==> config.mk <==
export PLATFORM = asap7
export DESIGN_NAME = bank_lane_reader
export DESIGN_NICKNAME = d
export VERILOG_FILES = /design/src/rtl/bank_reader_pkg.sv /design/src/rtl/bank_lane_sel.sv /design/src/rtl/bank_lane_reader.sv
export SDC_FILE = /design/constraint.sdc
export NUM_CORES = 1
export LEC_CHECK = 0
export BUFFER_PORTS_ARGS = -buffer_cell BUFx3_ASAP7_75t_R
export CORE_MARGIN = 1.5
export CORE_UTILIZATION = 45
export CORNER = BC
export DETAILED_ROUTE_END_ITERATION = 6
export GPL_ROUTABILITY_DRIVEN = 0
export GPL_TIMING_DRIVEN = 0
export PLACE_DENSITY_LB_ADDON = 0.1
export SETUP_SLACK_MARGIN = 10.0
export SYNTH_ARGS = -nofsm -noshare
export SYNTH_HDL_FRONTEND = slang
export SYNTH_SLANG_ARGS = --single-unit
==> constraint.sdc <==
# times in ps, capacitances in fF
create_clock -name wb_clk_i -period 340 [get_ports wb_clk_i]
set_input_delay 68 -clock wb_clk_i [delete_from_list [all_inputs] [get_ports wb_clk_i]]
set_output_delay 68 -clock wb_clk_i [all_outputs]
set_load 10 [all_outputs]
==> src/rtl/bank_reader_pkg.sv <==
// Shared definitions for the banked lane reader: default sizing and FSM states.
// Latency: n/a (package only).
// Backpressure: n/a (package only).
//
// Contents:
//   DEF_*    default parameter values used by bank_lane_reader and bank_lane_sel
//   state_e  burst controller state encoding
//   idx_w    width of an index able to address n items (minimum 1 bit)
package bank_reader_pkg;

    localparam int DEF_NUM_BANKS = 4;
    localparam int DEF_BANK_W    = 32;
    localparam int DEF_LANE_W    = 8;
    localparam int DEF_MAX_LEN   = 16;

    typedef enum logic [0:0] {
        ST_IDLE  = 1'b0,
        ST_BURST = 1'b1
    } state_e;

    // A single-item space still needs a 1-bit index so that ports never
    // collapse to zero width.
    function automatic int idx_w(input int n);
        return (n > 1) ? $clog2(n) : 1;
    endfunction

endpackage

==> src/rtl/bank_lane_sel.sv <==
// Combinational selector: picks one LANE_W lane out of NUM_BANKS x LANES bank words.
// Latency: 0 cycles (pure combinational).
// Backpressure: none; output follows the inputs.
//
// Ports:
//   bank_rdata  flattened bank words, bank k at [k*BANK_W +: BANK_W]
//   bank, lane  cursor; lane 0 is the least significant LANE_W bits of a word
//   lane_data   selected lane; zero if bank is outside 0..NUM_BANKS-1
module bank_lane_sel
    import bank_reader_pkg::*;
#(
    parameter int  NUM_BANKS = DEF_NUM_BANKS,
    parameter int  BANK_W    = DEF_BANK_W,
    parameter int  LANE_W    = DEF_LANE_W,
    localparam int LANES     = BANK_W / LANE_W,
    localparam int BANK_IW   = idx_w(NUM_BANKS),
    localparam int LANE_IW   = idx_w(LANES)
)(
    input  logic [NUM_BANKS*BANK_W-1:0] bank_rdata,
    input  logic [BANK_IW-1:0]          bank,
    input  logic [LANE_IW-1:0]          lane,
    output logic [LANE_W-1:0]           lane_data
);

    always_comb begin
        lane_data = '0;
        for (int b = 0; b < NUM_BANKS; b++) begin
            for (int l = 0; l < LANES; l++) begin
                if (bank == BANK_IW'(b) && lane == LANE_IW'(l)) begin
                    lane_data = bank_rdata[b*BANK_W + l*LANE_W +: LANE_W];
                end
            end
        end
    end

endmodule

==> src/rtl/bank_lane_reader.sv <==
// Burst reader: streams req_len_i lanes starting at (bank, lane), walking lanes then banks with wrap.
// Latency: first lane valid 1 cycle after acceptance; 1 lane/cycle; N-lane burst back in IDLE after N+1 cycles.
// Backpressure: output register holds data/last while out_ready_i is low; req_ready_o low for the whole burst.
//
// Ports:
//   wb_clk_i, wb_rst_ni          clock, async active-low reset
//   bank_rdata_i                 flattened bank words, sampled when each lane is loaded
//   req_valid_i/req_ready_o      request handshake; req_bank_i, req_lane_i, req_len_i describe the burst
//   out_valid_o/out_ready_i      output handshake; out_data_o lane, out_last_o marks final lane
//   err_o                        one-cycle pulse after a rejected request
module bank_lane_reader
    import bank_reader_pkg::*;
#(
    parameter int  NUM_BANKS = DEF_NUM_BANKS,
    parameter int  BANK_W    = DEF_BANK_W,
    parameter int  LANE_W    = DEF_LANE_W,
    parameter int  MAX_LEN   = DEF_MAX_LEN,
    localparam int LANES     = BANK_W / LANE_W,
    localparam int BANK_IW   = idx_w(NUM_BANKS),
    localparam int LANE_IW   = idx_w(LANES),
    localparam int LEN_W     = $clog2(MAX_LEN) + 1
)(
    input  logic                        wb_clk_i,
    input  logic                        wb_rst_ni,
    input  logic [NUM_BANKS*BANK_W-1:0] bank_rdata_i,
    input  logic                        req_valid_i,
    output logic                        req_ready_o,
    input  logic [BANK_IW-1:0]          req_bank_i,
    input  logic [LANE_IW-1:0]          req_lane_i,
    input  logic [LEN_W-1:0]            req_len_i,
    output logic                        out_valid_o,
    input  logic                        out_ready_i,
    output logic [LANE_W-1:0]           out_data_o,
    output logic                        out_last_o,
    output logic                        err_o
);

    localparam logic [LEN_W-1:0]   MAX_LEN_L   = LEN_W'(MAX_LEN);
    localparam logic [BANK_IW:0]   NUM_BANKS_L = (BANK_IW + 1)'(NUM_BANKS);
    localparam logic [BANK_IW-1:0] LAST_BANK   = BANK_IW'(NUM_BANKS - 1);
    localparam logic [LANE_IW-1:0] LAST_LANE   = LANE_IW'(LANES - 1);

    state_e              state_q;
    logic [BANK_IW-1:0]  cur_bank_q;
    logic [LANE_IW-1:0]  cur_lane_q;
    // Lanes still to be loaded after the one currently in the output register.
    logic [LEN_W-1:0]    rem_q;
    logic                out_valid_q;
    logic [LANE_W-1:0]   out_data_q;
    logic                out_last_q;
    logic                err_q;

    logic                req_fire;
    logic                req_bad;
    logic                req_ok;
    logic                out_fire;
    logic                burst_load;
    logic                do_load;
    logic [BANK_IW-1:0]  sel_bank;
    logic [LANE_IW-1:0]  sel_lane;
    logic [LANE_W-1:0]   sel_data;
    logic [BANK_IW-1:0]  nxt_bank;
    logic [LANE_IW-1:0]  nxt_lane;
    logic [LEN_W-1:0]    load_rem;
    logic                load_last;

    assign req_ready_o = (state_q == ST_IDLE);
    assign req_fire    = req_valid_i && req_ready_o;
    assign req_bad     = (req_len_i == '0) || (req_len_i > MAX_LEN_L) ||
                         ({1'b0, req_bank_i} >= NUM_BANKS_L);
    assign req_ok      = req_fire && !req_bad;
    assign out_fire    = out_valid_q && out_ready_i;
    // Inside a burst the output register is always full, so the only load
    // opportunity is a handshake on a non-final lane.
    assign burst_load  = (state_q == ST_BURST) && out_fire && !out_last_q;
    assign do_load     = req_ok || burst_load;

    // On acceptance the first lane comes straight from the request fields so
    // that data is valid one cycle later; afterwards the stored cursor drives.
    always_comb begin
        sel_bank  = cur_bank_q;
        sel_lane  = cur_lane_q;
        load_rem  = rem_q - LEN_W'(1);
        load_last = (rem_q == LEN_W'(1));
        if (state_q == ST_IDLE) begin
            sel_bank  = req_bank_i;
            sel_lane  = req_lane_i;
            load_rem  = req_len_i - LEN_W'(1);
            load_last = (req_len_i == LEN_W'(1));
        end
    end

    // Cursor advance: lane first, then bank, both wrapping.
    always_comb begin
        nxt_lane = sel_lane + LANE_IW'(1);
        nxt_bank = sel_bank;
        if (sel_lane == LAST_LANE) begin
            nxt_lane = '0;
            nxt_bank = (sel_bank == LAST_BANK) ? '0 : sel_bank + BANK_IW'(1);
        end
    end

    bank_lane_sel #(
        .NUM_BANKS (NUM_BANKS),
        .BANK_W    (BANK_W),
        .LANE_W    (LANE_W)
    ) u_sel (
        .bank_rdata (bank_rdata_i),
        .bank       (sel_bank),
        .lane       (sel_lane),
        .lane_data  (sel_data)
    );

    always_ff @(posedge wb_clk_i or negedge wb_rst_ni) begin
        if (!wb_rst_ni) begin
            state_q     <= ST_IDLE;
            cur_bank_q  <= '0;
            cur_lane_q  <= '0;
            rem_q       <= '0;
            out_valid_q <= 1'b0;
            out_data_q  <= '0;
            out_last_q  <= 1'b0;
            err_q       <= 1'b0;
        end else begin
            err_q <= req_fire && req_bad;

            if (do_load) begin
                state_q     <= ST_BURST;
                out_valid_q <= 1'b1;
                out_data_q  <= sel_data;
                out_last_q  <= load_last;
                cur_bank_q  <= nxt_bank;
                cur_lane_q  <= nxt_lane;
                rem_q       <= load_rem;
            end else if ((state_q == ST_BURST) && out_fire) begin
                // Final lane consumed: back to IDLE, output register empties.
                state_q     <= ST_IDLE;
                out_valid_q <= 1'b0;
                out_last_q  <= 1'b0;
            end
        end
    end

    assign out_valid_o = out_valid_q;
    assign out_data_o  = out_data_q;
    assign out_last_o  = out_last_q;
    assign err_o       = err_q;

endmodule

==> asap7_excerpts/config.mk <==
# From asap7/config.mk (excerpt)
# A value set with ?= is a default, which the design's own settings replace.
export DONT_USE_CELLS          = *x1p*_ASAP7* *xp*_ASAP7*
export DONT_USE_CELLS          += SDF* ICG*
export PLACE_DENSITY ?= 0.60
export MIN_ROUTING_LAYER       ?= M2
export MIN_CLK_ROUTING_LAYER   ?= M4
export MAX_ROUTING_LAYER       ?= M7
==> asap7_excerpts/tech.lef <==
# From asap7/lef/asap7_tech_1x_201209.lef (excerpt)
LAYER M2
  TYPE ROUTING ;
  DIRECTION HORIZONTAL ;
  WIDTH 0.018 ;
  PITCH 0.045 0.036 ;
END M2
LAYER M3
  TYPE ROUTING ;
  DIRECTION VERTICAL ;
  PITCH 0.036 ;
  WIDTH 0.018 ;
END M3
LAYER M4
  TYPE ROUTING ;
  DIRECTION HORIZONTAL ;
  PITCH 0.048 ;
  WIDTH 0.024 ;
END M4
LAYER M5
  TYPE ROUTING ;
  DIRECTION VERTICAL ;
  PITCH 0.048 ;
  WIDTH 0.024 ;
END M5
LAYER M6
  TYPE ROUTING ;
  DIRECTION HORIZONTAL ;
  PITCH 0.064 ;
  WIDTH 0.032 ;
END M6
LAYER M7
  TYPE ROUTING ;
  DIRECTION VERTICAL ;
  PITCH 0.064 ;
  WIDTH 0.032 ;
  TYPE ROUTING ;
  DIRECTION VERTICAL ;
END M7
# From asap7/lef/asap7sc7p5t_28_R_1x_220121a.lef (excerpt)
SITE asap7sc7p5t
  CLASS CORE ;
  SIZE 0.054 BY 0.270 ;
END asap7sc7p5t
==> asap7_excerpts/setRC.tcl <==
# From asap7/setRC.tcl (excerpt)
# kohm/um and fF/um, for estimates until the routed wires are extracted.
set_layer_rc -layer M2 -resistance 4.62311E-02 -capacitance 1.84542E-01
set_layer_rc -layer M3 -resistance 3.63251E-02 -capacitance 1.53955E-01
set_layer_rc -layer M4 -resistance 2.03083E-02 -capacitance 1.89434E-01
set_layer_rc -layer M5 -resistance 1.93005E-02 -capacitance 1.71593E-01
set_layer_rc -layer M6 -resistance 1.18619E-02 -capacitance 1.76146E-01
set_layer_rc -layer M7 -resistance 1.25311E-02 -capacitance 1.47030E-01
set_wire_rc -signal -resistance 3.23151E-02 -capacitance 1.73323E-01
set_wire_rc -clock -resistance 5.13971E-02 -capacitance 1.44549E-01
==> asap7_excerpts/cells.lib <==
/* Parts of the Liberty data used for synthesis and timing (excerpt, values as in the source). It
   holds, for a selection of cell families, the type with the most instances after synthesis of run
   1. Some cells of the worst setup path after synthesis of run 1 are included. Delay tables are
   given for some arcs of that path, cut to the rows and columns near its slews and loads. Where
   several tables fit an arc's edges, the slowest sets its delay; tables that set no delay on this
   path are left out. All files have the units and conditions of the first. Everything else is left
   out. */
/* asap7/lib/NLDM/asap7sc7p5t_AO_RVT_FF_nldm_211120.lib.gz */
library (asap7sc7p5t_AO_RVT_FF_nldm_211120) {
  delay_model : table_lookup;
  capacitive_load_unit (1,ff);
  leakage_power_unit : "1pW";
  time_unit : "1ps";
  voltage_unit : "1V";
  nom_temperature : 0;
  nom_voltage : 0.77;
  operating_conditions (PVT_0P77V_0C) {
    process : 1;
    temperature : 0;
    voltage : 0.77;
  }
  lu_table_template (delay_template_7x7_x1) {
    variable_1 : input_net_transition;
    variable_2 : total_output_net_capacitance;
  }
  cell (AO21x1_ASAP7_75t_R) {
    area : 0.08748;
    leakage_power () {
      value : 82.0151;
    }
    pin (Y) {
      direction : output;
      function : "(A1 * A2) + (B)";
    }
    pin (A1) {
      direction : input;
      capacitance : 0.620008;
    }
    pin (A2) {
      direction : input;
      capacitance : 0.634173;
    }
    pin (B) {
      direction : input;
      capacitance : 0.634463;
    }
  }
  cell (AO221x1_ASAP7_75t_R) {
    area : 0.1458;
    pin (Y) {
      direction : output;
      function : "(A1 * A2) + (B1 * B2) + (C)";
      timing () {
        related_pin : "A2";
        timing_sense : positive_unate;
        timing_type : combinational;
        when : "(A1 * !B1 * !B2 * !C)";
        cell_rise (delay_template_7x7_x1) {
          index_1 ("5, 10, 20");
          index_2 ("0.72, 1.44");
          values ( \
            "19.7361, 22.3034", \
            "20.6938, 23.2567", \
            "22.6326, 25.187" \
          );
        }
      }
    }
    pin (A1) {
      direction : input;
      capacitance : 0.524398;
    }
    pin (A2) {
      direction : input;
      capacitance : 0.490212;
    }
    pin (B1) {
      direction : input;
      capacitance : 0.570435;
    }
    pin (B2) {
      direction : input;
      capacitance : 0.537586;
    }
    pin (C) {
      direction : input;
      capacitance : 0.534412;
    }
  }
}
/* asap7/lib/NLDM/asap7sc7p5t_INVBUF_RVT_FF_nldm_220122.lib.gz */
library (asap7sc7p5t_INVBUF_RVT_FF_nldm_211120) {
  lu_table_template (delay_template_7x7_x1) {
    variable_1 : input_net_transition;
    variable_2 : total_output_net_capacitance;
  }
  cell (BUFx3_ASAP7_75t_R) {
    area : 0.08748;
    pin (Y) {
      direction : output;
      function : "A";
      timing () {
        related_pin : "A";
        timing_sense : positive_unate;
        timing_type : combinational;
        cell_rise (delay_template_7x7_x1) {
          index_1 ("5, 10");
          index_2 ("5.76, 11.52");
          values ( \
            "16.1685, 21.4832", \
            "17.6644, 22.9715" \
          );
        }
      }
    }
    pin (A) {
      direction : input;
      capacitance : 0.693513;
    }
  }
  cell (INVx1_ASAP7_75t_R) {
    area : 0.04374;
    leakage_power () {
      value : 32.6162;
    }
    pin (Y) {
      direction : output;
      function : "!A";
    }
    pin (A) {
      direction : input;
      capacitance : 0.683716;
    }
  }
}
/* asap7/lib/NLDM/asap7sc7p5t_OA_RVT_FF_nldm_211120.lib.gz */
library (asap7sc7p5t_OA_RVT_FF_nldm_211120) {
  lu_table_template (delay_template_7x7_x1) {
    variable_1 : input_net_transition;
    variable_2 : total_output_net_capacitance;
  }
  cell (OA21x2_ASAP7_75t_R) {
    area : 0.10206;
    leakage_power () {
      value : 118.393;
    }
    pin (Y) {
      direction : output;
      function : "(A1 * B) + (A2 * B)";
    }
    pin (A1) {
      direction : input;
      capacitance : 0.618357;
    }
    pin (A2) {
      direction : input;
      capacitance : 0.64849;
    }
    pin (B) {
      direction : input;
      capacitance : 0.636321;
    }
  }
  cell (OA31x2_ASAP7_75t_R) {
    area : 0.2187;
    pin (Y) {
      direction : output;
      function : "(A1 * B1) + (A2 * B1) + (A3 * B1)";
      timing () {
        related_pin : "A3";
        timing_sense : positive_unate;
        timing_type : combinational;
        cell_rise (delay_template_7x7_x1) {
          index_1 ("5, 10, 20");
          index_2 ("1.44, 2.88, 5.76");
          values ( \
            "18.4112, 21.1719, 25.6701", \
            "19.6394, 22.3431, 26.8892", \
            "22.4587, 25.1474, 29.6834" \
          );
        }
      }
    }
    pin (A1) {
      direction : input;
      capacitance : 0.976859;
    }
    pin (A2) {
      direction : input;
      capacitance : 0.981166;
    }
    pin (A3) {
      direction : input;
      capacitance : 1.15869;
    }
    pin (B1) {
      direction : input;
      capacitance : 0.556164;
    }
  }
}
/* asap7/lib/NLDM/asap7sc7p5t_SIMPLE_RVT_FF_nldm_211120.lib.gz */
library (asap7sc7p5t_SIMPLE_RVT_FF_nldm_250407) {
  lu_table_template (delay_template_7x7) {
    variable_1 : input_net_transition;
    variable_2 : total_output_net_capacitance;
  }
  cell (AND2x2_ASAP7_75t_R) {
    area : 0.08748;
    pin (Y) {
      direction : output;
      function : "(A * B)";
      timing () {
        related_pin : "B";
        timing_sense : positive_unate;
        timing_type : combinational;
        cell_rise (delay_template_7x7) {
          index_1 ("5, 10, 20, 40");
          index_2 ("1.44, 2.88, 5.76");
          values ( \
            "14.5526, 17.064, 21.3821", \
            "16.0074, 18.5079, 22.8394", \
            "18.674, 21.1732, 25.5252", \
            "22.2, 24.7497, 29.1523" \
          );
        }
      }
    }
    pin (A) {
      direction : input;
      capacitance : 0.565527;
    }
    pin (B) {
      direction : input;
      capacitance : 0.577011;
    }
  }
}
* Yosys cells after proc, flatten, opt, wreduce, memory -nomap -nowiden *
Index checks and enable logic that the tools add are counted.
Widths: inputs -> output; s select.

storage, ports and cells
  flip-flop bits (word level) = 20
  input port bits = 141
  output and inout bits = 12

cells by class
  $add $sub $neg = 4
  magnitude comparators = 1
  eq/ne operators = 8
  muxes and demuxes = 26
  bitwise gates (word level) = 1
  reduce and logical (&&, ||, !) cells = 30

operators by type and width
  cell                 number
  $mux 8               16
  $logic_and 1x1->1    22
  $eq 5x1->1 const B   2
  $mux 2               5
  $sub 5x1->5 const B  2
  $eq 2x2->1 const B   4
  $gt 5x5->1 const B   1
  $logic_not 5->1      1
  $mux 5               1
  $add 2x1->2 const B  2
  $eq 2x1->1 const B   2
  $logic_not 2->1      2
  $mux 1               4
  $logic_not 1->1      2
  $logic_or 1x1->1     2
  $reduce_bool 2->1    1
  $not 1->1            1

* Logic depth before layout (Yosys ltp) *
Gate-level depths: netlist of run 1.

  depth in word-level cells = 19
  depth in mapped cells = 10
  depth with buffers taken out = 7

* Cells and area by module *
From an unflattened synthesis of run 1, not the netlist that was laid out.

second synthesis, totals
  cell total of the unflattened synthesis = 336
  area total of the unflattened synthesis = 39.891 um^2

by module, submodules not included
  module            times used  cells an instance  area each (um^2)  sequential area each (um^2)
  bank_lane_sel     1           203                20.908            0.000
  bank_lane_reader  1           133                18.983            7.582

* Worst setup path before layout of run 1 *
OpenSTA, ideal clock, no wires.

  path kind = flip-flop to flip-flop
  start = reg out_valid_q, in the netlist out_valid_o
  end = reg out_data_q[3], in the netlist out_data_o[3]
  arrival time = 254.2 ps
  path slack = 71.1 ps
  cell stages (with the launch flop) = 10
  period minus slack after synthesis = 268.9 ps
  path through = DFFASRHQNx1 BUFx12f BUFx6f NAND2x1 AND3x1 BUFx3 AND2x2 AO221x1 OA31x2 OA211x2

on the way
  longest elaborated chain between the ends = 19

RTL lines
  element                 RTL line                 text
  start, declared         bank_lane_reader.sv:48   logic out_valid_q;
  start signal, assigned  bank_lane_reader.sv:120  out_valid_q <= 1'b0;
  start signal, assigned  bank_lane_reader.sv:129  out_valid_q <= 1'b1;
  start signal, assigned  bank_lane_reader.sv:138  out_valid_q <= 1'b0;
  $mux 2                  n/a
  $logic_not 2->1         n/a
  $logic_and 1x1->1       n/a
  $mux 8 (16 in series)   n/a
  end signal, assigned    bank_lane_reader.sv:130  out_data_q <= sel_data;
  end, declared           bank_lane_reader.sv:49   logic [LANE_W-1:0] out_data_q;

Several ways; a longest one is shown, not always the timed one.
A chain may end at the register's enable or synchronous reset.

* Worst setup path in the final report of run 1 *
Same ends and word-level chain as after synthesis.

* Cells and area after synthesis of run 1, for the excerpt's cell types *
instances and area
  cell type         number  area (um^2)
  AO21x1            29      2.537
  OA21x2            23      2.347
  INVx1             22      0.962
  AND2x2            16      1.400
  AO221x1           9       1.312
  BUFx3             5       0.437
  OA31x2            2       0.437
  other types (33)  177     25.369
  all cells         283     34.802

* Cell delays on the worst setup path before layout of run 1 *
OpenSTA, ideal clock, no wires.

launch
  path kind = flip-flop to flip-flop
  launch clock arrival = 0.0 ps

arc by arc
  cell type    arc      transitions  slew at the input (ps)  load (fF)  cell delay (ps)  arrival at the output (ps)
  DFFASRHQNx1  CLK->QN  rise->fall   0.0                     12.60      73.0             73.0
  BUFx12f      A->Y     fall->fall   71.7                    14.50      28.9             101.8
  BUFx6f       A->Y     fall->fall   12.9                    7.16       16.5             118.4
  NAND2x1      A->Y     fall->rise   9.6                     4.75       20.2             138.6
  AND3x1       B->Y     rise->rise   33.4                    0.69       21.3             159.8
  BUFx3        A->Y     rise->rise   9.5                     5.98       17.7             177.6
  AND2x2       B->Y     rise->rise   15.1                    1.79       18.0             195.5
  AO221x1      A2->Y    rise->rise   9.6                     1.16       22.2             217.7
  OA31x2       A3->Y    rise->rise   12.3                    0.57       18.6             236.4
  OA211x2      A2->Y    rise->rise   7.2                     0.62       17.8             254.2

at the end point
  arrival time = 254.2 ps
  data required time = 325.2 ps
  path slack = 71.1 ps

==> results.ini, run 1 <==
[critical_path]
setup.worst_path.class=register to register
r2r-start=out_valid_o$_DFFE_PN0P_
crit_start=out_valid_o$_DFFE_PN0P_
worstPathMaxFanout=10
cp.arrival_ps=281
path_cells=BUFx12f, BUFx6f, NAND2x1, AND3x1, BUFx3, AND2x2, AO221x1, OA31x2, OA211x2
r2r-end=out_data_o[3]$_DFFE_PN0P_
endpoint_kind=register
r2r_slack_ps=83
reg2reg_depth=9
slowest_stage=DFFASRHQNx1
cp_slowest_stage_delay_ps=55
start_kind=register
endpoint=out_data_o[3]$_DFFE_PN0P_
critPathRequiredTime_ps=364

[grt]
grt_overflow_total=0
grt_pass1_vias=3765
track_usage_pct=11.0
grt_pass1_wl_um=1920
grt_max_degree=21

[clock_network]
ctsLongestPathBuffers=2
numCtsBuffers=3
cts_hold_buf=0
clk_pin_slew_worst_paths_ps=29
cts_sinks=20
cts_root_buf=BUFx2
ctsResizeCount=0
tritoncts=built
cts_setup_buffers=0
htree_levels=1
clk_latency_ps=36

[floorplanning]
initial_core_util_pct=46.0
die_w_um=11.8
row_count=32
coreArea_um2=75.6
die_h_um=11.8
die_area_um2=139
num_io_pins=153

[timing]
clock.fmax_mhz=3890
min_period_ps=257
relSlewSlack_pct=84.7
rsz0062_at_grt=no
setup_tns_ps=0
fin_skew_ps=3.44
worstMarginPinSlew_ps=49.0
setup_violations=0
period_share_pct=75.6
worst_slack_ps=83.1
finalHoldViolations=0
slew_viol_final=0

[synth]
yosys_warnings=1
async_flop_share_pct=100
ys_seq_area_share_pct=21.8
ys_types=40
syn_area_um2=34.8
ys_ff_latch=20
ys.flop_type=DFFASRHQNx1
synthCells=283
syn_avg_cell_area_um2=0.123

[detailed_routing]
wl_per_cell_um=2.48
finalWirelength_um=1290
post_drt_via_cell_ratio=7.38
drtIter0Drc=108
dr_wl_m4_um=183
vias=3847
drc=0
wl_m3_um=532
drtPass1Iterations=4
postRouteAntennaNets=0
wl_m2_um=419

[placement]
dp_slack_ps=81.4
dpl.cell_count=517
dp_hpwl_um=1090
io_buffers=151

[finish]
layout_common_cells=BUFx3 (156), AO21x1 (29), AO32x1 (28)
final_cells=521
fillerInstances=466
layout_commonest_cell=BUFx3
drive_gt1_share_pct=55.8
area_delta_synth_final_pct=46.5
n_antenna_cell=0
final_core_util_pct=67.5
nNetsFinal=599

[pwr]
p_leak_nw=32.1
p_per_area_mw_per_mm2=20500
ir_drop_uv=4810

[run_status]
status=completed

[run]
cap_viol_max_count=0

[hold_path]
min_path_type=input port to async pin

[worst max-delay path, delay by kind of cell (launching register included)]
kind                   cells  cell delay, ps
and+or+nand+nor            3              64
AOI/OAI and AO/OA          3              63
buffers and inverters      3              57
DFF                        1              55
[cell type report]
cell class / instances / area [um2] / share of cell area, %
inverter: 23 / 1.11 / 2.17
tie: 20 / 0.875 / 1.72
sequential: 20 / 7.58 / 14.9
timing repair buffer: 151 / 13.2 / 25.9
clock inverter: 1 / 0.0729 / 0.143
buffer: 20 / 2.20 / 4.32
tap: 64 / 1.87 / 3.66
clock buffer: 3 / 0.219 / 0.429
multi-input combinational: 219 / 23.9 / 46.8
[sequential cells by signal, indices dropped and copies added, names as in the netlist]
signal,cells
rem_q,5
out_data_o,8
cur_bank_q,2
out_last_o,1
out_valid_o,1
cur_lane_q,2
err_o,1
[stage by stage]
step | power, mW | hold slack, ps | instance area (um2)
3_3_place_gp | 0.991 | 40.2 | 50.7
4_1_cts | 1.04 | 29.8 | 51.0
6_report | 1.05 | 27.9 | 51.0
3_5_place_dp | 0.998 | 41.4 | 50.7
5_1_grt | 1.08 | 27.8 | 51.0
2_1_floorplan | 0.838 | 39.1 | 35.6
[cells in the mapped netlist, drive strengths merged, types with 5 or more instances]
cell | n | share of area (%)
AND2 | 16 | 4.0
OA21 | 23 | 6.7
AO221 | 10 | 4.2
AOI21 | 5 | 1.7
NOR2 | 6 | 1.7
OA211 | 9 | 3.0
AO21 | 30 | 7.6
AO32 | 28 | 9.4
BUF | 20 | 6.3
INV | 23 | 3.2
OR4 | 5 | 1.5
AND3 | 18 | 4.5
OR2 | 5 | 1.3
NAND2 | 16 | 4.0
DFFASRHQN | 20 | 22
OR3 | 11 | 2.8
AO222 | 7 | 3.5
[kinds of logic (layout without fill, tap and decap cells)]
| kind of cell | Yosys count | after routing | synth area share [%] |
|---|---|---|---|
| flops | 20 | 20 | 21.8 |
| xor+xnor | 6 | 6 | 2.76 |
| other cells | 1 | 20 | 0.126 |
| buf+inv | 43 | 198 | 9.51 |
| compound gates | 130 | 130 | 44.2 |
| simple gates | 83 | 83 | 21.7 |
[how the worst min path moves through the flow]
stage	end	slack (ps)	cells past startpoint
floorplan	out_last_o$_DFFE_PN0P_	39	1
global placement	out_last_o$_DFFE_PN0P_	40	1
detailed placement	out_last_o$_DFFE_PN0P_	41	1
CTS	out_valid_o$_DFFE_PN0P_	30	1
global route	out_valid_o$_DFFE_PN0P_	28	1
finish	out_valid_o$_DFFE_PN0P_	28	1
[report_power, final]
group / total, mW / internal [mW] / switching [mW]
sequential: 0.189 / 0.151 / 0.0387
clock: 0.0452 / 0.0138 / 0.0314
combinational: 0.811 / 0.401 / 0.410
[routing by layer]
metal / GRT usage (%) / part of all wire (%)
M7: 0 / 0
M6: 0 / 0
M5: 7.27 / 12
M4: 3.85 / 14
M3: 19.5 / 41
M2: 23.6 / 32
(Power assumes the default switching activity.)
==> run 2: changes to the inputs <==
- clock period: 340 -> 240 ps (I/O delays scaled with it)
==> run 2 against run 1 <==
  * The flow now finishes with violations (setup timing)
  * Routed wire length about the same
  * Via count up 1.1%
  * First-iteration DRC count up 9.3%
  * Critical path depth unchanged
  * Largest cell class unchanged
==> results.ini, run 2 (same netlist as run 1, synthesis figures left out) <==
[critical_path]
crit_top_cell=OA211x2
reg2reg_depth=9  ; unchanged
critPathRequiredTime_ps=276  ; -88 ps
r2r-start=out_valid_o$_DFFE_PN0P_
endpoint_kind=register
path_cells=BUFx12f, AND3x1, AO21x1, BUFx6f, OA211x2, AO32x1, OR3x1, OA211x2, OA22x2
crit_buf_inv=2  ; -1
cp_slowest_stage_delay_ps=55  ; about the same
slowest_stage=DFFASRHQNx1
start_kind=register
r2r-end=out_data_o[6]$_DFFE_PN0P_
worstPathMaxFanout=10  ; unchanged
critPathTopFamily=compound AO/OA/AOI/OAI gates
cp.arrival_ps=287  ; +6 ps
setup.worst_path.class=register to register
r2r_slack_ps=-11  ; -94 ps

[clock_network]
cts_root_buf=BUFx2
cts_sinks=20  ; unchanged
ctsLongestPathBuffers=2  ; unchanged
clk_latency_ps=36  ; about the same
htree_levels=1  ; unchanged
clk_pin_slew_worst_paths_ps=28  ; about the same
cts_setup_buffers=0  ; unchanged
numCtsBuffers=3  ; unchanged
tritoncts=built

[detailed_routing]
drtPass1Iterations=3  ; -1
finalWirelength_um=1290  ; about the same
drtIter0Drc=118  ; +9.3%
wl_per_cell_um=2.48  ; about the same
postRouteAntennaNets=0  ; unchanged
post_drt_via_cell_ratio=7.47  ; +1.1%
drc=0  ; unchanged
vias=3890  ; +1.1%

[timing]
worstMarginPinSlew_ps=46.9  ; -2.13 ps
slew_viol_final=0  ; unchanged
holdWs_ps=9.58  ; -18.3 ps
rsz0062_at_grt=yes
worst_slack_ps=-10.8  ; -93.9 ps
period_share_pct=105  ; +29 points
setup_violations=8  ; +8
relSlewSlack_pct=85.3  ; +0.67 points
fin_skew_ps=3.14  ; -0.303 ps
setup_tns_ps=-54.7  ; -54.7 ps
min_period_ps=251  ; -6.05 ps
finalHoldViolations=0  ; unchanged
clock.fmax_mhz=3990  ; +2.4%

[run_status]
status=complete, but fails checks
violations=setup timing

[floorplanning]
die_w_um=11.8  ; unchanged
die_area_um2=139  ; unchanged
num_io_pins=153  ; unchanged
die_h_um=11.8  ; unchanged
coreArea_um2=75.6  ; unchanged
initial_core_util_pct=46.0  ; unchanged
row_count=32  ; unchanged

[pwr]
p_leak_nw=32.4  ; +1.2%
ir_drop_uv=7580  ; +57%
p_per_area_mw_per_mm2=29100  ; +42%

[placement]
io_buffers=151  ; unchanged
dp_hpwl_um=1090  ; +0.12%
dp_slack_ps=-9.04  ; -90.5 ps
postPlaceCellArea_um2=50.7  ; unchanged

[finish]
fillerInstances=475  ; +1.9%
largest_register_ffs=8  ; unchanged
layout_commonest_cell=BUFx3
nNetsFinal=599  ; unchanged
drive_gt1_share_pct=56.5  ; +0.66 points
multi_input_area_um2=24.1  ; +1.0%
stdcell_area_um2=51.3  ; +0.54%
area_delta_synth_final_pct=47.3
layout_common_cells=BUFx3 (158), AO21x1 (29), AO32x1 (27)
n_antenna_cell=0  ; unchanged
seqCellArea_um2=7.58  ; unchanged

[hold_path]
min_path_type=input port to async pin

[grt]
track_usage_pct=10.8  ; -0.12 points
grt_pass1_vias=3685  ; -2.1%
grt_pass1_wl_um=1900  ; -0.68%
grt_max_degree=21  ; unchanged
grt_overflow_total=0  ; unchanged

[run]
cap_viol_max_count=0  ; unchanged

run 2: cell count changes in the layout (fill, tap and decap cells not counted):
cell / change
AND2x2: -2
AND2x4: +2
BUFx2: -2
BUFx3: +2
NAND2x1: -2
NAND2x2: +2
AO32x1: -1
AO32x2: +1
run 2: power breakdown:
part / internal (mW) / switching (mW)
combinational: 0.573 / 0.586
clock: 0.0195 / 0.0429
sequential: 0.213 / 0.0549
run 2: through the flow:
stage | total power, mW | util, % | cells
floorplan | 1.19 | - | 302
global placement | 1.40 | 67.1 | 517
detailed placement | 1.41 | 67.1 | 517
CTS | 1.48 | 67.7 | 521
global route | 1.53 | 67.8 | 521
finish | 1.49 | 67.8 | 521
run 2: worst max path at each step:
stage	start	end	slack, ps	cells past startpoint
3_5_place_dp	out_valid_o$_DFFE_PN0P_	out_data_o[3]$_DFFE_PN0P_	-9	9
3_3_place_gp	out_valid_o$_DFFE_PN0P_	out_data_o[3]$_DFFE_PN0P_	-8	9
5_1_grt	out_valid_o$_DFFE_PN0P_	out_data_o[0]$_DFFE_PN0P_	-15	10
4_1_cts	out_valid_o$_DFFE_PN0P_	out_data_o[6]$_DFFE_PN0P_	-7	9
2_1_floorplan	out_valid_o$_DFFE_PN0P_	out_data_o[3]$_DFFE_PN0P_	-29	9
6_report	out_valid_o$_DFFE_PN0P_	out_data_o[6]$_DFFE_PN0P_	-11	9
run 2: final cells by class:
type	count	area share, %
tie	20	1.71
multi-input combinational	219	47.0
clock inverter	1	0.142
inverter	23	2.16
buffer	20	4.35
sequential	20	14.8
timing repair buffer	151	25.8
clock buffer	3	0.426
tap	64	3.64
run 2: worst reg2reg max path, stage delays in order, from the launching register on:
cell         delay [ps]
DFFASRHQNx1          55
BUFx12f              22
AND3x1               14
AO21x1               17
BUFx6f               16
OA211x2              36
AO32x1               26
OR3x1                21
OA211x2              24
OA22x2               19
run 2: what timing repair did:
item,CTS,global route
pin swaps,0,1
hold endpoints to repair,0,0
setup endpoints to repair,8,11
resized for setup,3,4
hold buffers,0,0
cloned,0,0
run 2: per-layer routing:
layer,GRT usage (%),wire [um],vias up
M1,-,-,1440
M2,24.9,451,1996
M3,19.0,531,352
M4,2.92,161,102
M5,6.74,150,0
M6,0,0,0
M7,0,0,-
==> run 3: changes to the inputs <==
- CORE_MARGIN: 1.5 -> unset
- SYNTH_HIERARCHICAL: unset -> 1
- SYNTH_MINIMUM_KEEP_SIZE: unset -> 0
==> run 3 against run 2 <==
  * The run still ends with setup timing unresolved
  * Non-clock buffer count is 16 higher
  * Clock-buffer cell count rose by 1
  * Flip-flop and latch count stayed put
  * Via count grew 13%
  * Sequential share of layout area down 1.9 points
==> results.ini, run 3 <==
[timing]
worstMarginPinSlew_ps=50.1  ; +3.18 ps
min_period_ps=283  ; +32.0 ps
worst_slack_ps=-42.9  ; -32.0 ps
period_share_pct=118  ; +13 points
fin_skew_ps=2.51  ; -0.634 ps
clock.fmax_mhz=3540  ; -11%
slew_viol_final=0  ; unchanged
setup_tns_ps=-288  ; -234 ps
setup_violations=8  ; unchanged
finalHoldViolations=0  ; unchanged
rsz0062_at_grt=yes
relSlewSlack_pct=84.3  ; -0.99 points

[detailed_routing]
vias=4412  ; +13%
drc=0  ; unchanged
drtIter0Drc=135  ; +14%
postRouteAntennaNets=0  ; unchanged
finalWirelength_um=1290  ; -0.15%
wl_per_cell_um=2.19  ; -12%
drtPass1Iterations=4  ; +1
post_drt_via_cell_ratio=7.49  ; +0.32%

[critical_path]
cp_slowest_stage_delay_ps=50  ; -5 ps
setup.worst_path.class=register to register
endpoint_kind=register
cp.arrival_ps=316  ; +29 ps
worstPathMaxFanout=8  ; -2
critPathRequiredTime_ps=273  ; -3 ps
start_kind=register
slowest_stage=DFFASRHQNx1
path_cells=BUFx6f, AND2x4, AO21x1, BUFx3, BUFx6f, AND2x4, BUFx6f, AND2x4, AO32x1, AO221x1, AO221x1, OA21x2, AO21x1

[floorplanning]
initial_core_util_pct=46.5  ; +0.47 points
num_io_pins=153  ; unchanged
row_count=34  ; +6.3%
die_area_um2=130  ; -6.3%
die_h_um=11.4  ; -3.2%
die_w_um=11.4  ; -3.2%
coreArea_um2=85.8  ; +13%

[synth]
yosysMostFrequentCell=AO21x1
async_flop_share_pct=100  ; unchanged
synth-compound-area-share_pct=44.0  ; -0.19 points
yosys.area_share.simple_pct=24.3  ; +2.6 points
synth.top_cell.area_share_pct=19.0  ; -2.8 points
synth_area_leaders=DFFASRHQNx1 (19%), AO21x1 (9.0%), AND2x2 (7.0%), AO221x1 (6.2%), OA211x2 (5.6%)
ys_types=44  ; +10%
synth-xor-area-share_pct=2.05  ; -0.72 points
ys_top_cells_by_count=AO21x1 (41), AND2x2 (32), INVx1 (29), DFFASRHQNx1 (20)
synthCells=336  ; +19%
synth_top_area_cell=DFFASRHQNx1
syn_area_um2=39.9  ; +15%
synth_comb_area_leader=compound AO/OA/AOI/OAI gates
ys.flop_type=DFFASRHQNx1
syn_avg_cell_area_um2=0.119  ; -3.5%
ys_ff_latch=20  ; unchanged
synthAdderAreaFrac_pct=0  ; unchanged
ys_seq_area_share_pct=19.0  ; -2.8 points
yosys_warnings=33  ; +32

[finish]
final_core_util_pct=68.6  ; +0.74 points
drive_gt1_share_pct=60.1  ; +3.6 points
layout_common_cells=BUFx3 (166), AO21x1 (41), AND2x2 (28)
nNetsFinal=663  ; +11%
stdcell_area_um2=58.8  ; +15%
area_delta_synth_final_pct=47.4  ; about the same
largest_register_ffs=8  ; unchanged
n_antenna_cell=0  ; unchanged
layout_commonest_cell=BUFx3
fillerInstances=535  ; +13%

[grt]
track_usage_pct=11.7  ; +0.85 points
grt_overflow_total=0  ; unchanged
grt_max_degree=21  ; unchanged
grt_pass1_vias=4153  ; +13%
grt_pass1_wl_um=2000  ; +5.2%

[clock_network]
clk_latency_ps=34  ; about the same
numCtsBuffers=3  ; unchanged
cts_root_buf=BUFx2
clk_pin_slew_worst_paths_ps=26  ; -3 ps
cts_sinks=20  ; unchanged
ctsLongestPathBuffers=2  ; unchanged
htree_levels=1  ; unchanged
cts_hold_buf=0  ; unchanged
tritoncts=built

[placement]
io_buffers=151  ; unchanged
postPlaceCellArea_um2=56.2  ; +11%
dp_hpwl_um=1060  ; -2.8%

[pwr]
finalPower_mw=1.90  ; +27%
p_per_area_mw_per_mm2=32200  ; +11%
p_leak_nw=37.4  ; +15%
ir_drop_uv=8740  ; +15%

[run]
cap_viol_max_count=0  ; unchanged

[run_status]
violations=setup timing
status=complete, but fails checks

[hold_path]
min_path_type=input port to async pin

## run 3: cell types whose count changed in the layout (fill, tap and decap cells not counted), sizes merged, moves of 9 or more
cell / delta
AND2: +19
AO21: +16
AO32: -14
BUF: +17
INV: +9
OA211: +10
## run 3: path summary, 6_finish.rpt
check	startpoint	to	slack [ps]	cells past startpoint
min	wb_rst_ni	err_o$_DFF_PN0_	11	1
min in group wb_clk_i	req_valid_i	err_o$_DFF_PN0_	21	2
max reg2reg	state_q$_DFFE_PN0P_	out_data_o[1]$_DFFE_PN0P_	-43	13
max	state_q$_DFFE_PN0P_	out_data_o[1]$_DFFE_PN0P_	-43	13
max in group asynchronous	wb_rst_ni	out_data_o[1]$_DFFE_PN0P_	215	1
min reg2reg	out_last_o$_DFFE_PN0P_	out_last_o$_DFFE_PN0P_	50	2
## run 3: area by class of cell
cell class | count | area (um2) | share of cell area (%)
multi-input cells | 257 | 29.0 | 49.3
repair buffers | 162 | 14.2 | 24.1
flip-flops and latches | 20 | 7.58 | 12.9
plain buffers | 25 | 3.22 | 5.48
well taps | 68 | 1.98 | 3.37
inverters | 33 | 1.62 | 2.75
tie cells | 20 | 0.875 | 1.49
clock buffers | 4 | 0.394 | 0.669
## run 3: metrics by stage
stage          setup WS, ps  hold WS [ps]  instances
5_1_grt               -49.5          9.87        589
6_report              -42.9          10.9        589
3_3_place_gp          -44.4          48.1        574
2_1_floorplan         -67.1          31.1        355
4_1_cts               -41.7          12.2        584
3_5_place_dp          -45.1          49.3        574
## run 3: what timing repair did
action / 4_1_cts / 5_1_grt
setup buffers: 6 / 5
pin swaps: 1 / 7
setup endpoints to repair: 8 / 8
gates resized for setup: 11 / 17
gates cloned: 0 / 0
## run 3: layer usage
layer	wire length (um)	track usage, %	share of wire, %
M3	537	20.2	42
M5	97	5.25	7.5
M6	0	0	0
M7	0	0	0
M4	187	4.18	14
M2	469	28.1	36
## run 3: where the power goes
part | switching, mW | internal (mW) | total [mW] | leakage [nW]
combinational | 0.759 | 0.815 | 1.57 | 34.9
clock | 0.0397 | 0.0357 | 0.0755 | 0.283
sequential | 0.0430 | 0.203 | 0.246 | 2.29
total | 0.842 | 1.05 | 1.90 | 37.4
## run 3: logic make-up after synthesis
group / after synthesis
AO/OA/AOI/OAI: 149
AND/OR/NAND/NOR: 103
buffers and inverters: 58
flip-flops: 20
XOR/XNOR: 5
other: 1
## run 3: worst max-delay path, delay by kind of cell (launching register included)
kind	cells	cell delay, ps
buffers and inverters	4	64
DFF	1	50
AOI/OAI and AO/OA	6	117
and+or+nand+nor	3	46
